--- config.mk ---
export PLATFORM = ihp-sg13g2
export DESIGN_NAME = multi_serializer
export DESIGN_NICKNAME = d
export VERILOG_FILES = /design/src/rtl/serializer_pkg.sv /design/src/rtl/serializer_lane.sv /design/src/rtl/multi_serializer.sv
export SDC_FILE = /design/constraint.sdc
export NUM_CORES = 1
export LEC_CHECK = 0
export ABC_AREA = 1
export BUFFER_PORTS_ARGS = -buffer_cell sg13g2_buf_4
export CORE_ASPECT_RATIO = 0.6
export CORE_MARGIN = 20
export CORE_UTILIZATION = 55
export DETAILED_ROUTE_END_ITERATION = 8
export PLACE_DENSITY_LB_ADDON = 0.15
export SETUP_SLACK_MARGIN = 0.1
export SLEW_MARGIN = 20
export SYNTH_ARGS = -nofsm -noshare
export SYNTH_HDL_FRONTEND = slang
export SYNTH_SLANG_ARGS = --single-unit
export TNS_END_PERCENT = 30
--- constraint.sdc ---
create_clock -name clk_i -period 2.35 [get_ports clk_i]
set_clock_uncertainty 0.2 [all_clocks]
set_input_delay 0.47 -clock clk_i [delete_from_list [all_inputs] [get_ports clk_i]]
set_output_delay 0.47 -clock clk_i [all_outputs]
set_load 0.02 [all_outputs]
--- src/rtl/serializer_pkg.sv ---
// Shared constants and helpers for the multi-lane serializer.
package serializer_pkg;

    // TMDS control-period style idle symbol, sent whenever no word is buffered.
    localparam logic [9:0] DEFAULT_IDLE_WORD = 10'b1101010100;

    // Number of clocks needed to shift one lane word out.
    function automatic int phases_of(input int data_w, input int bits_per_clk);
        return data_w / bits_per_clk;
    endfunction

    // Width of the shared phase counter; at least one bit.
    function automatic int cnt_width_of(input int data_w, input int bits_per_clk);
        int phases;
        phases = data_w / bits_per_clk;
        return (phases > 1) ? $clog2(phases) : 1;
    endfunction

endpackage

--- src/rtl/serializer_lane.sv ---
// One serializer lane: shift register plus output-slice ordering.
// The word is loaded on i_load and then shifted BITS_PER_CLK bits per clock
// toward the output end with zero fill. Slice bit 0 is always the earlier bit.
module serializer_lane
    import serializer_pkg::*;
#(
    parameter int DATA_W       = 10,
    parameter int BITS_PER_CLK = 1,
    parameter bit MSB_FIRST    = 1'b0
) (
    input  logic                    i_clk,
    input  logic                    i_rst,
    input  logic                    i_load,
    input  logic [DATA_W-1:0]       i_word,
    output logic [BITS_PER_CLK-1:0] o_slice
);

    logic [DATA_W-1:0] r_shift;

    // Load a fresh word on the load edge, otherwise drain toward the output end.
    always_ff @(posedge i_clk) begin
        if (i_rst) begin
            r_shift <= '0;
        end else if (i_load) begin
            r_shift <= i_word;
        end else if (MSB_FIRST) begin
            r_shift <= r_shift << BITS_PER_CLK;
        end else begin
            r_shift <= r_shift >> BITS_PER_CLK;
        end
    end

    // Pick the output slice; the bit nearest the output end goes to slice bit 0.
    always_comb begin
        o_slice = '0;
        for (int b = 0; b < BITS_PER_CLK; b++) begin
            if (MSB_FIRST) begin
                o_slice[b] = r_shift[DATA_W-1-b];
            end else begin
                o_slice[b] = r_shift[b];
            end
        end
    end

endmodule

--- src/rtl/multi_serializer.sv ---
// Multi-lane parallel-to-serial converter for the DVI/TMDS output path.
// A one-deep holding register feeds all lanes in lockstep from one phase
// counter. When nothing is held at the load edge every lane sends IDLE_WORD,
// and once the first word has been accepted that event is flagged as a
// sticky underflow.
//
// Handshake: a transfer happens on a rising clk edge where valid_i && ready_o.
// ready_o depends only on the holding register state and the phase counter,
// never on valid_i; data_i is sampled only on the transfer edge. A word taken
// on the load edge waits in the holding register for the following load edge.
module multi_serializer
    import serializer_pkg::*;
#(
    parameter int                CHANNELS     = 4,
    parameter int                DATA_W       = 10,
    parameter int                BITS_PER_CLK = 1,
    parameter bit                MSB_FIRST    = 1'b0,
    parameter logic [DATA_W-1:0] IDLE_WORD    = DEFAULT_IDLE_WORD
) (
    input  logic                             clk_i,
    input  logic                             rst_i,
    input  logic [CHANNELS*DATA_W-1:0]       data_i,
    input  logic                             valid_i,
    output logic                             ready_o,
    output logic [CHANNELS*BITS_PER_CLK-1:0] data_o,
    output logic                             load_o,
    output logic                             underflow_o,
    input  logic                             clear_i
);

    localparam int PHASES = phases_of(DATA_W, BITS_PER_CLK);
    localparam int CNT_W  = cnt_width_of(DATA_W, BITS_PER_CLK);
    localparam logic [CNT_W-1:0] LAST_PHASE = CNT_W'(PHASES - 1);

    // Reject configurations the lane slicing cannot support.
    generate
        if (!((BITS_PER_CLK == 1 || BITS_PER_CLK == 2) && (DATA_W % BITS_PER_CLK == 0))) begin : g_bad_params
            $error("multi_serializer: BITS_PER_CLK must be 1 or 2 and divide DATA_W");
        end
    endgenerate

    logic [CNT_W-1:0]           r_cnt;
    logic [CHANNELS*DATA_W-1:0] r_hold;
    logic                       r_hold_valid;
    logic                       r_armed;
    logic                       r_underflow;
    logic                       r_load;

    logic w_load_edge;
    logic w_ready;
    logic w_xfer;
    logic w_underflow_set;

    // Control decode: load edge, ready and transfer.
    always_comb begin
        w_load_edge     = (r_cnt == LAST_PHASE);
        w_ready         = !r_hold_valid || w_load_edge;
        w_xfer          = valid_i && w_ready;
        w_underflow_set = w_load_edge && !r_hold_valid && r_armed;
    end

    // Phase counter, holding register, arming and sticky underflow.
    always_ff @(posedge clk_i) begin
        if (rst_i) begin
            r_cnt        <= '0;
            r_hold       <= '0;
            r_hold_valid <= 1'b0;
            r_armed      <= 1'b0;
            r_underflow  <= 1'b0;
            r_load       <= 1'b0;
        end else begin
            r_cnt  <= w_load_edge ? '0 : r_cnt + CNT_W'(1);
            r_load <= w_load_edge;
            if (w_xfer) begin
                r_hold       <= data_i;
                r_hold_valid <= 1'b1;
                r_armed      <= 1'b1;
            end else if (w_load_edge) begin
                r_hold_valid <= 1'b0;
            end
            // A new underflow takes priority over a simultaneous clear.
            if (w_underflow_set) begin
                r_underflow <= 1'b1;
            end else if (clear_i) begin
                r_underflow <= 1'b0;
            end
        end
    end

    // One lane per channel; all share the load strobe from the phase counter.
    for (genvar c = 0; c < CHANNELS; c++) begin : g_lane
        logic [DATA_W-1:0] w_word;
        assign w_word = r_hold_valid ? r_hold[c*DATA_W +: DATA_W] : IDLE_WORD;

        serializer_lane #(
            .DATA_W       (DATA_W),
            .BITS_PER_CLK (BITS_PER_CLK),
            .MSB_FIRST    (MSB_FIRST)
        ) u_lane (
            .i_clk   (clk_i),
            .i_rst   (rst_i),
            .i_load  (w_load_edge),
            .i_word  (w_word),
            .o_slice (data_o[c*BITS_PER_CLK +: BITS_PER_CLK])
        );
    end

    assign ready_o     = w_ready;
    assign load_o      = r_load;
    assign underflow_o = r_underflow;

endmodule

==> results of run 1 <==
==> final cells by class <==
type	count	share of cell area [%]
clock inverter	8	0.4490
timing repair buffer	91	10.57
sequential	88	44.45
multi-input combinational	258	25.28
tie	88	6.586
clock buffer	17	7.727
inverter	88	4.939
==> synthesized netlist by cell type <==
master	instances
nand2b_1	2
nor3_1	2
dfrbpq_1	88
buf_2	7
inv_1	88
buf_4	7
tiehi	1
nand2_1	47
nor2_2	2
buf_1	20
nor2b_1	40
nand2b_2	34
nand3_1	60
nand2_2	6
nand3b_1	1
o21ai_1	53
nor2_1	4
a21oi_1	7
==> logic make-up (layout without fill, tap and decap cells) <==
logic type	count (synthesis)	after routing	share of synthesized area, %
AOI/OAI and AO/OA	60	60	7.201
and+or+nand+nor	198	198	25.23
DFF	88	88	57.03
other	1	88	0.09602
buffers and inverters	122	204	10.44
==> sequential cells by signal, summed over array words and instances (netlist names) <==
register	flops
g_lane.u_lane.r_shift	40
r_hold	40
r_cnt	4
load_o	1
r_armed	1
r_hold_valid	1
underflow_o	1
==> placed cells by master (no fill, tap or decap), drive strengths merged <==
master  count
dfrbpq     88
inv        96
o21ai      53
a21oi       7
nand2      53
nor3        2
nor2        6
nand3      60
buf       108
nand3b      1
nand2b     36
tiehi      88
nor2b      40
==> how the worst max path moves through the flow <==
stage / start / end / slack, ps / cells after the start
6_report: r_cnt[0] / r_hold[25] / 710 / 11
5_1_grt: r_cnt[0] / r_hold[25] / 540 / 11
4_1_cts: r_cnt[0] / r_hold[21] / 690 / 11
3_5_place_dp: rst_i / r_cnt[1] / 590 / 6
3_3_place_gp: rst_i / g_lane[1].u_lane.r_shift[2] / 630 / 6
2_1_floorplan: r_cnt[0] / ready_o / 1090 / 6
==> stage by stage <==
stage	setup slack (ps)	total power [mW]	util, %
2_1_floorplan	1085	2.310	-
3_3_place_gp	634.4	2.384	67.96
3_5_place_dp	587.1	2.391	67.96
4_1_cts	693.1	3.888	74.01
5_1_grt	535.1	3.978	74.01
6_report	707.2	3.868	74.01
==> per-layer routing <==
metal   up-vias  track usage, %  wire [um]
Metal5        -               0          0
Metal2     1304           18.64       6983
Metal1     1748               -          -
Metal4        0               0        208
Metal3       42           11.14       5362
==> worst min-delay path, stage by stage (launching register included) <==
cell,delay [ps]
dfrbpq_1,160
inv_1,30
o21ai_1,50
==> report_power, final <==
part           switching, mW  internal [mW]
clock                  0.461           1.03
sequential            0.0206           2.10
combinational          0.125          0.133
total                  0.606           3.26
==> metrics.txt, run 1 <==
status finished with violations; ANT cells 0; CTS Buf Count 17; final wirelength 12.55 mm; via count 3094; power per cell area 398.8 nW/um^2; R2R cell count 11; critical path's most frequent cell buf_1; Reg2Reg Capture Point r_hold[25]; Buf+Inv Stages, Crit Path 5; post-CTS setup buffer count 0; Finished Layout Cells 638; max-cap violations 0; Multi-input gate area 2451 sq um; Hold Vio Cnt, Final 0; Netlist cell types 18; sequential area share after synthesis 57.03%; Worst path slowest cell buf_1; # port buffers 50; FF/Latch Area 4311 sq um; hold worst-path end g_lane[3].u_lane.r_shift[0]; ranking of synthesized cells by area dfrbpq_1 (57%), nand3_1 (7.2%), nand2b_2 (6.5%), o21ai_1 (6.4%), inv_1 (6.3%); mean post-synth cell area 16.12 sq um; remaining antenna violation count after routing 0; routability congestion estimate 0.5143; Final setup viols 0; vias in the first global route 3321; number of cell rows 23; crit-path cells inv_1 -> nor2_2 -> nand2_2 -> nand2_1 -> buf_1 -> buf_1 -> buf_1 -> buf_1 -> nand3_1 -> nand2_1 -> nor2b_1; DR vias/cell 4.850; height of the die 130.8 um; largest net degree at the start of global routing 17; warning count from the yosys run 1; layout cell share with drive strength beyond 1 17.24%; Max Freq 608.7 MHz; leading area contributor after synthesis dfrbpq_1; area share of the largest cell type after synthesis 57.03%; arrival time worst endpoint 1630 ps; Startpoint Class flop; global-route wire length before repair 20.76 mm; die area 25030 sq um; worst endpoint required time 2330 ps; design area 9698 sq um; initial antenna violation count 0; Pleak 284.3 nW; hold path depth 2; Layout fillers 556; R2R setup slack 710 ps; final period utilization 69.91%; drt drc 0; Seq cells post-synth 88; Syn Std Cell Area 7559 sq um; Inst Count DP 613; Worst Tran Pin Value 262.6 ps; Hold Buf Count CTS 0; hold path start g_lane[3].u_lane.r_shift[1]; Sink Count 88; Critical Path Max Stage Delay 210 ps; drt pass-1 iters 4; I/O Pins 51; Clock Pin Slew Worst Setup and Hold Paths 30 ps; overall global routing resource usage 7.233%; Syn Inst Count 469; R2R Path Start r_cnt[0]; Rel. slew slack 89.53%; worst min path class reg2reg; Max VDD drop 0.004913 V; CP Max Fanout 8; WL/cell 19.68 um; Initial Utilization 57.68%; Post-CTS Resized 0; Area Growth Syn to Fin 28.30%; CTS tree built; Starting DRT DRC Count 128; Nets 676; CTS max path bufs 2; crit-path leading delay family buffers and inverters; later-pin clock latency in the skew report 300 ps; DP HPWL 9.640 mm; Area after DPL 8905 sq um; max-slew violation count 0; Worst setup EP type flop; WS Path Type reg2reg; Tap Count 0; Final min period 1643 ps; hold_ws 79.91 ps; GRT overflow 0; root buffer cell buf_8; max-fanout violation count 1; Core Region 13100 sq um; H-tree depth 4; failing checks fanout limit; Die Wd 191.3 um; RSZ-0062 raised after global routing no; setup tns final 0 ps
Note: power is estimated with default switching activity, not from simulation.
==> run 2: changes to the inputs <==
- ABC_AREA: 1 -> 0
- CORE_UTILIZATION: 55 -> 54
- clock period: 2.35 -> 1.4 ns (I/O delays scaled with it)
==> metrics.txt, run 2 <==
status finished with violations (unchanged); failing checks fanout limit (unchanged); Clk pwr share 37.4% (was 38.5%); Finished Layout Cells 819 (was 638); mean post-synth cell area 16.35 sq um (was 16.12 sq um); Clock Pin Slew Worst Setup and Hold Paths 30 ps (about the same); R2R Path Start r_cnt[0] (unchanged); warning count from the yosys run 1 (unchanged); DP HPWL 16.34 mm (was 9.640 mm); Layout Utilization 74.26% (was 74.01%); RSZ-0062 raised after global routing yes (was no); Netlist cell types 28 (was 18); H-tree depth 4 (unchanged); Final Total Pwr 6.759 mW (was 3.868 mW); Initial Utilization 57.38% (was 57.68%); Starting DRT DRC Count 384 (was 128); Inst Count DP 781 (was 613); Int Power 5.556 mW (was 3.261 mW); Syn Std Cell Area 9745 sq um (was 7559 sq um); height of the die 144.1 um (was 130.8 um); Core Region 16980 sq um (was 13100 sq um); Syn Inst Count 596 (was 469); power share of the combinational group 9.7% (was 6.7%); drt drc 0 (unchanged); GRT overflow 0 (unchanged); number of cell rows 26 (was 23); Sink Count 88 (unchanged); CP Max Fanout 2 (was 8); CTS tree built (unchanged); # port buffers 50 (unchanged); Hold Vio Cnt, Final 0 (unchanged); hold path start data_i[27] (was g_lane[3].u_lane.r_shift[1]); Pleak 373.3 nW (was 284.3 nW); Area after DPL 11270 sq um (was 8905 sq um); vias in the first global route 5336 (was 3321); most frequent cells in the layout tiehi (88), dfrbpq_1 (84), nand4_1 (81) (was inv_1 (96), dfrbpq_1 (88), tiehi (88)); via count 5178 (was 3094); final period utilization 98.78%; Metal4 WL post-DR 798 um (was 208 um); Tap Count 0 (unchanged); initial antenna violation count 0 (unchanged); root buffer cell buf_8 (unchanged); WL/cell 26.87 um (was 19.68 um); ranking of synthesized cells by area dfrbpq_1 (44%), nand4_1 (9.0%), a21o_1 (8.0%), nand3_1 (7.4%), nand3b_1 (5.3%) (was dfrbpq_1 (57%), nand3_1 (7.2%), nand2b_2 (6.5%), o21ai_1 (6.4%), inv_1 (6.3%)); overall global routing resource usage 9.399% (was 7.233%); Startpoint Class flop (unchanged); worst endpoint required time 920 ps (was 2330 ps); DR vias/cell 6.322 (was 4.850); post-route setup slack 17.12 ps (was 707.2 ps); Metal3 Wirelength 10.84 mm (was 5.362 mm); NetSw 1.203 mW (was 0.6062 mW); Worst setup EP type output pin (was flop); Final setup viols 0 (unchanged); worst min path class in2reg (was reg2reg); setup tns final 0 ps (unchanged); Seq cells post-synth 88 (unchanged); die area 30750 sq um (was 25030 sq um); CTS max path bufs 2 (unchanged); Die Wd 213.4 um (was 191.3 um); area share of the largest cell type after synthesis 44.24% (was 57.03%); ANT cells 0 (unchanged); routability congestion estimate 0.4975 (was 0.5143); Worst Tran Pin Value 222.2 ps (was 262.6 ps); global-route wire length before repair 34.03 mm (was 20.76 mm); Synth Flop Type dfrbpq_1 (unchanged); drt pass-1 iters 4 (unchanged); crit-path cells buf_8 -> nand2b_2 -> o21ai_1 -> buf_4 (was inv_1 -> nor2_2 -> nand2_2 -> nand2_1 -> buf_1 -> buf_1 -> buf_1 -> buf_1 -> nand3_1 -> nand2_1 -> nor2b_1); length of routed wiring on Metal2 10.37 mm (was 6.983 mm); Final min period 1383 ps; Max VDD drop 0.01191 V (was 0.004913 V); leading area contributor after synthesis dfrbpq_1 (unchanged); largest registers g_lane.u_lane.r_shift x40, r_hold x40, r_cnt x4 (unchanged); DP Worst Slack -86.95 ps (was 587.1 ps); Area Growth Syn to Fin 29.42% (was 28.30%); max-cap violations 0 (unchanged); Worst path slowest cell dfrbpq_2 (was buf_1); arrival time worst endpoint 900 ps (was 1630 ps); Post-synth top cells dfrbpq_1 (88), nand4_1 (81), nand3_1 (80) (was dfrbpq_1 (88), inv_1 (88), nand3_1 (60)); remaining antenna violation count after routing 0 (unchanged); sequential area share after synthesis 44.24% (was 57.03%); power per cell area 535.9 nW/um^2 (was 398.8 nW/um^2); final wirelength 22.01 mm (was 12.55 mm); top-count cell post-synth dfrbpq_1; WS Path Type reg2out (was reg2reg); I/O Pins 51 (unchanged); Seq pwr share 52.9% (was 54.8%); later-pin clock latency in the skew report 300 ps (about the same); CTS Buf Count 17 (unchanged); Layout fillers 728 (was 556); Max Freq 723.1 MHz; largest net degree at the start of global routing 17 (unchanged); Critical Path Max Stage Delay 200 ps (was 210 ps); max-fanout violation count 1 (unchanged); leading cell type in the layout, fill and taps excluded tiehi (was inv_1); CP Launch Point r_cnt[0] (unchanged); max-slew violation count 0 (unchanged); design area 12610 sq um (was 9698 sq um); Nets 857 (was 676); hold_ws 19.73 ps (was 79.91 ps); Switching Share 17.79% (was 15.67%); layout cell share with drive strength beyond 1 19.66% (was 17.24%); Rel. slew slack 91.14% (was 89.53%)
run 2: kinds of logic (layout without fill, tap and decap cells):
logic type | count (synthesis) | count (layout) | share of synthesized area (%)
xor gates and xnor gates | 2 | 2 | 0.2979
and+or+nand+nor | 317 | 317 | 33.23
buffers and inverters | 104 | 240 | 11.99
DFF | 88 | 88 | 44.24
other | 1 | 88 | 0.07447
AOI/OAI and AO/OA | 84 | 84 | 10.17
run 2: power groups by stage:
| stage | Combinational (mW) | Sequential, mW | Clock (mW) |
|---|---|---|---|
| 5_1_grt | 0.699 | 3.58 | 2.65 |
| 3_3_place_gp | 0.534 | 3.60 | 0 |
| 4_1_cts | 0.586 | 3.57 | 2.56 |
| 2_1_floorplan | 0.391 | 3.58 | 0 |
| 6_report | 0.654 | 3.58 | 2.53 |
| 3_5_place_dp | 0.548 | 3.60 | 0 |
run 2: path summary, 6_finish.rpt:
path              slack (ps)  cells after the start                     endpoint
setup / recovery          20                      4                      ready_o
hold / removal            20                      3                   r_hold[27]
setup reg to reg         110                      7  g_lane[1].u_lane.r_shift[6]
hold reg to reg           80                      2  g_lane[2].u_lane.r_shift[6]
run 2: worst max-delay path, delay by kind of cell, from the launching register on:
kind / cells / cell delay [ps]
and+or+nand+nor: 1 / 50
AOI/OAI and AO/OA: 1 / 140
DFF: 1 / 200
buffers and inverters: 2 / 220
run 2: repair_timing:
action,4_1_cts,5_1_grt
endpoints found under the hold margin,3,0
setup buffers,7,3
pin swaps,2,9
setup endpoints to repair,50,57
hold buffers,3,0
resized for setup,27,46
run 2: layout make-up:
class	instances	area (sq um)	share of cell area (%)
multi-input cells	403	4382	34.74
flip-flops and latches	88	4318	34.24
repair buffers	191	2346	18.60
clock buffers	17	749.3	5.942
tie cells	88	638.7	5.064
inverters	24	134.3	1.065
clock inverters	8	43.55	0.3453
run 2: layer usage:
metal   global-route usage, %  share of wire (%)  up-vias
Metal3                  16.93                 49      180
Metal1                      -                  -     2611
Metal2                  20.97                 47     2387
Metal5                      0                  0        -
Metal4                0.04262                3.6        0
==> run 3: changes to the inputs <==
- ABC_AREA: 0 -> 1
- CORE_UTILIZATION: 54 -> 52
==> metrics.txt, run 3 (synthesized netlist as in run 1, its figures left out) <==
drt pass-1 iters 4 (unchanged); max-cap violations 0 (unchanged); later-pin clock latency in the skew report 290 ps (was 300 ps); max-fanout violation count 1 (unchanged); post-route setup slack 22.23 ps (was 17.12 ps); Hold Vio Cnt, Final 0 (unchanged); GRT overflow 0 (unchanged); largest net degree at the start of global routing 17 (unchanged); H-tree depth 4 (unchanged); status finished with violations (unchanged); final period utilization 98.41% (was 98.78%); Nets 696 (was 857); Starting DRT DRC Count 112 (was 384); CP Max Fanout 2 (unchanged); final wirelength 13.29 mm (was 22.01 mm); Multi-input gate area 2462 sq um (was 4382 sq um); Area after DPL 9076 sq um (was 11270 sq um); DP HPWL 9.964 mm (was 16.34 mm); Finished Layout Cells 658 (was 819); die area 26100 sq um (was 30750 sq um); Final min period 1378 ps (was 1383 ps); routability congestion estimate 0.5272 (was 0.4975); vias in the first global route 3377 (was 5336); WL/cell 20.19 um (was 26.87 um); remaining antenna violation count after routing 0 (unchanged); Layout fillers 586 (was 728); leading cell type in the layout, fill and taps excluded inv_1 (was tiehi); Worst setup EP type output pin (unchanged); Worst Tran Pin Value 209.7 ps (was 222.2 ps); drt drc 0 (unchanged); layout cell share with drive strength beyond 1 22.49% (was 19.66%); most frequent cells in the layout inv_1 (93), tiehi (88), dfrbpq_1 (86) (was tiehi (88), dfrbpq_1 (84), nand4_1 (81)); global-route wire length before repair 21.22 mm (was 34.03 mm); Core Region 13480 sq um (was 16980 sq um); Critical Path Max Stage Delay 200 ps (about the same); Final setup viols 0 (unchanged); Clock Pin Slew Worst Setup and Hold Paths 30 ps (about the same); Layout Utilization 76.36% (was 74.26%); RSZ-0062 raised after global routing yes (unchanged); hold path depth 3 (unchanged); Area Growth Syn to Fin 36.17% (was 29.42%); power per cell area 637.3 nW/um^2 (was 535.9 nW/um^2); R2R setup slack 60 ps (was 110 ps); hold_ws 8.589 ps (was 19.73 ps); Max Freq 725.8 MHz (was 723.1 MHz); Startpoint Class flop (unchanged); Rel. slew slack 91.64% (was 91.14%); # port buffers 50 (unchanged); Pleak 280.9 nW (was 373.3 nW); ANT cells 0 (unchanged); number of cell rows 23 (was 26); Worst path slowest cell dfrbpq_2 (unchanged); worst endpoint required time 920 ps (about the same); CTS Buf Count 17 (unchanged); root buffer cell buf_8 (unchanged); I/O Pins 51 (unchanged); worst min path class in2reg (unchanged); overall global routing resource usage 7.030% (was 9.399%); FF/Latch Area 4315 sq um (was 4318 sq um); crit-path cells inv_4 -> nor2_2 -> nand2_2 -> nand2_2 -> buf_8 -> buf_16 -> buf_16 (was buf_8 -> nand2b_2 -> o21ai_1 -> buf_4); via count 3162 (was 5178); design area 10290 sq um (was 12610 sq um); initial antenna violation count 0 (unchanged); CTS max path bufs 2 (unchanged); WS Path Type reg2out (unchanged); Die Wd 195.7 um (was 213.4 um); Sink Count 88 (unchanged); Max VDD drop 0.01720 V (was 0.01191 V); R2R cell count 11 (was 7); Initial Utilization 56.08% (was 57.38%); DR vias/cell 4.805 (was 6.322); Inst Count DP 621 (was 781); Tap Count 0 (unchanged); CTS tree built (unchanged); largest registers g_lane.u_lane.r_shift x40, r_hold x40, r_cnt x4 (unchanged); arrival time worst endpoint 900 ps (about the same); failing checks fanout limit (unchanged); max-slew violation count 0 (unchanged); height of the die 133.4 um (was 144.1 um); DP Worst Slack 81.10 ps (was -86.95 ps)
## run 3: cell types whose count changed in the layout (fill, tap and decap cells not counted), moves of 23 or more
| cell | change |
|---|---|
| a21o_1 | -61 |
| and2_1 | -42 |
| buf_1 | -38 |
| buf_2 | -23 |
| inv_1 | +63 |
| nand2_1 | +45 |
| nand2b_2 | +33 |
| nand3b_1 | -40 |
| nand4_1 | -81 |
| nor2b_1 | +36 |
| nor4_1 | -26 |
| o21ai_1 | +51 |
## run 3: routing by layer
| layer | global-route usage (%) | up-vias | routed length, um |
|---|---|---|---|
| Metal1 | - | 1791 | - |
| Metal2 | 17.60 | 1343 | 7461 |
| Metal4 | 0 | 0 | 94 |
| Metal5 | 0 | - | 0 |
| Metal3 | 11.30 | 28 | 5730 |
## run 3: path summary, 6_finish.rpt
check,to,startpoint
worst max-delay path,ready_o,r_cnt[3]
worst min-delay path,underflow_o,clear_i
worst max register to register,g_lane[1].u_lane.r_shift[1],r_cnt[3]
worst min register to register,g_lane[2].u_lane.r_shift[8],g_lane[2].u_lane.r_shift[9]
## run 3: critical path, delay by kind of cell (launching register included)
| kind | cells | cell delay (ps) |
|---|---|---|
| buffers and inverters | 4 | 240 |
| DFF | 1 | 200 |
| and+or+nand+nor | 3 | 170 |
## run 3: where the power goes
| part | switching [mW] | internal [mW] |
|---|---|---|
| Sequential | 0.0330 | 3.53 |
| Clock | 0.784 | 1.72 |
| Combinational | 0.222 | 0.269 |
## run 3: repair_timing
item | 4_1_cts | 5_1_grt
pin swaps | 2 | 5
hold endpoints to repair | 2 | 0
resized for setup | 12 | 33
endpoints found under the setup margin | 1 | 63
setup buffers | 6 | 5
hold buffers | 1 | 0
## run 3: final cells by class
type                            count  share of cell area [%]
Inverter                           88                   4.848
Sequential cell                    88                   41.92
Clock buffer                       17                   7.280
Tie cell                           88                   6.205
Timing Repair Buffer              111                   15.41
Multi-Input combinational cell    258                   23.92
Clock inverter                      8                  0.4231
## run 3: per-stage QoR
step	total power, mW	setup TNS, ps
2_1_floorplan	3.877	0
3_3_place_gp	4.031	0
3_5_place_dp	4.043	0
4_1_cts	6.579	0
5_1_grt	6.737	-58.43
6_report	6.559	0
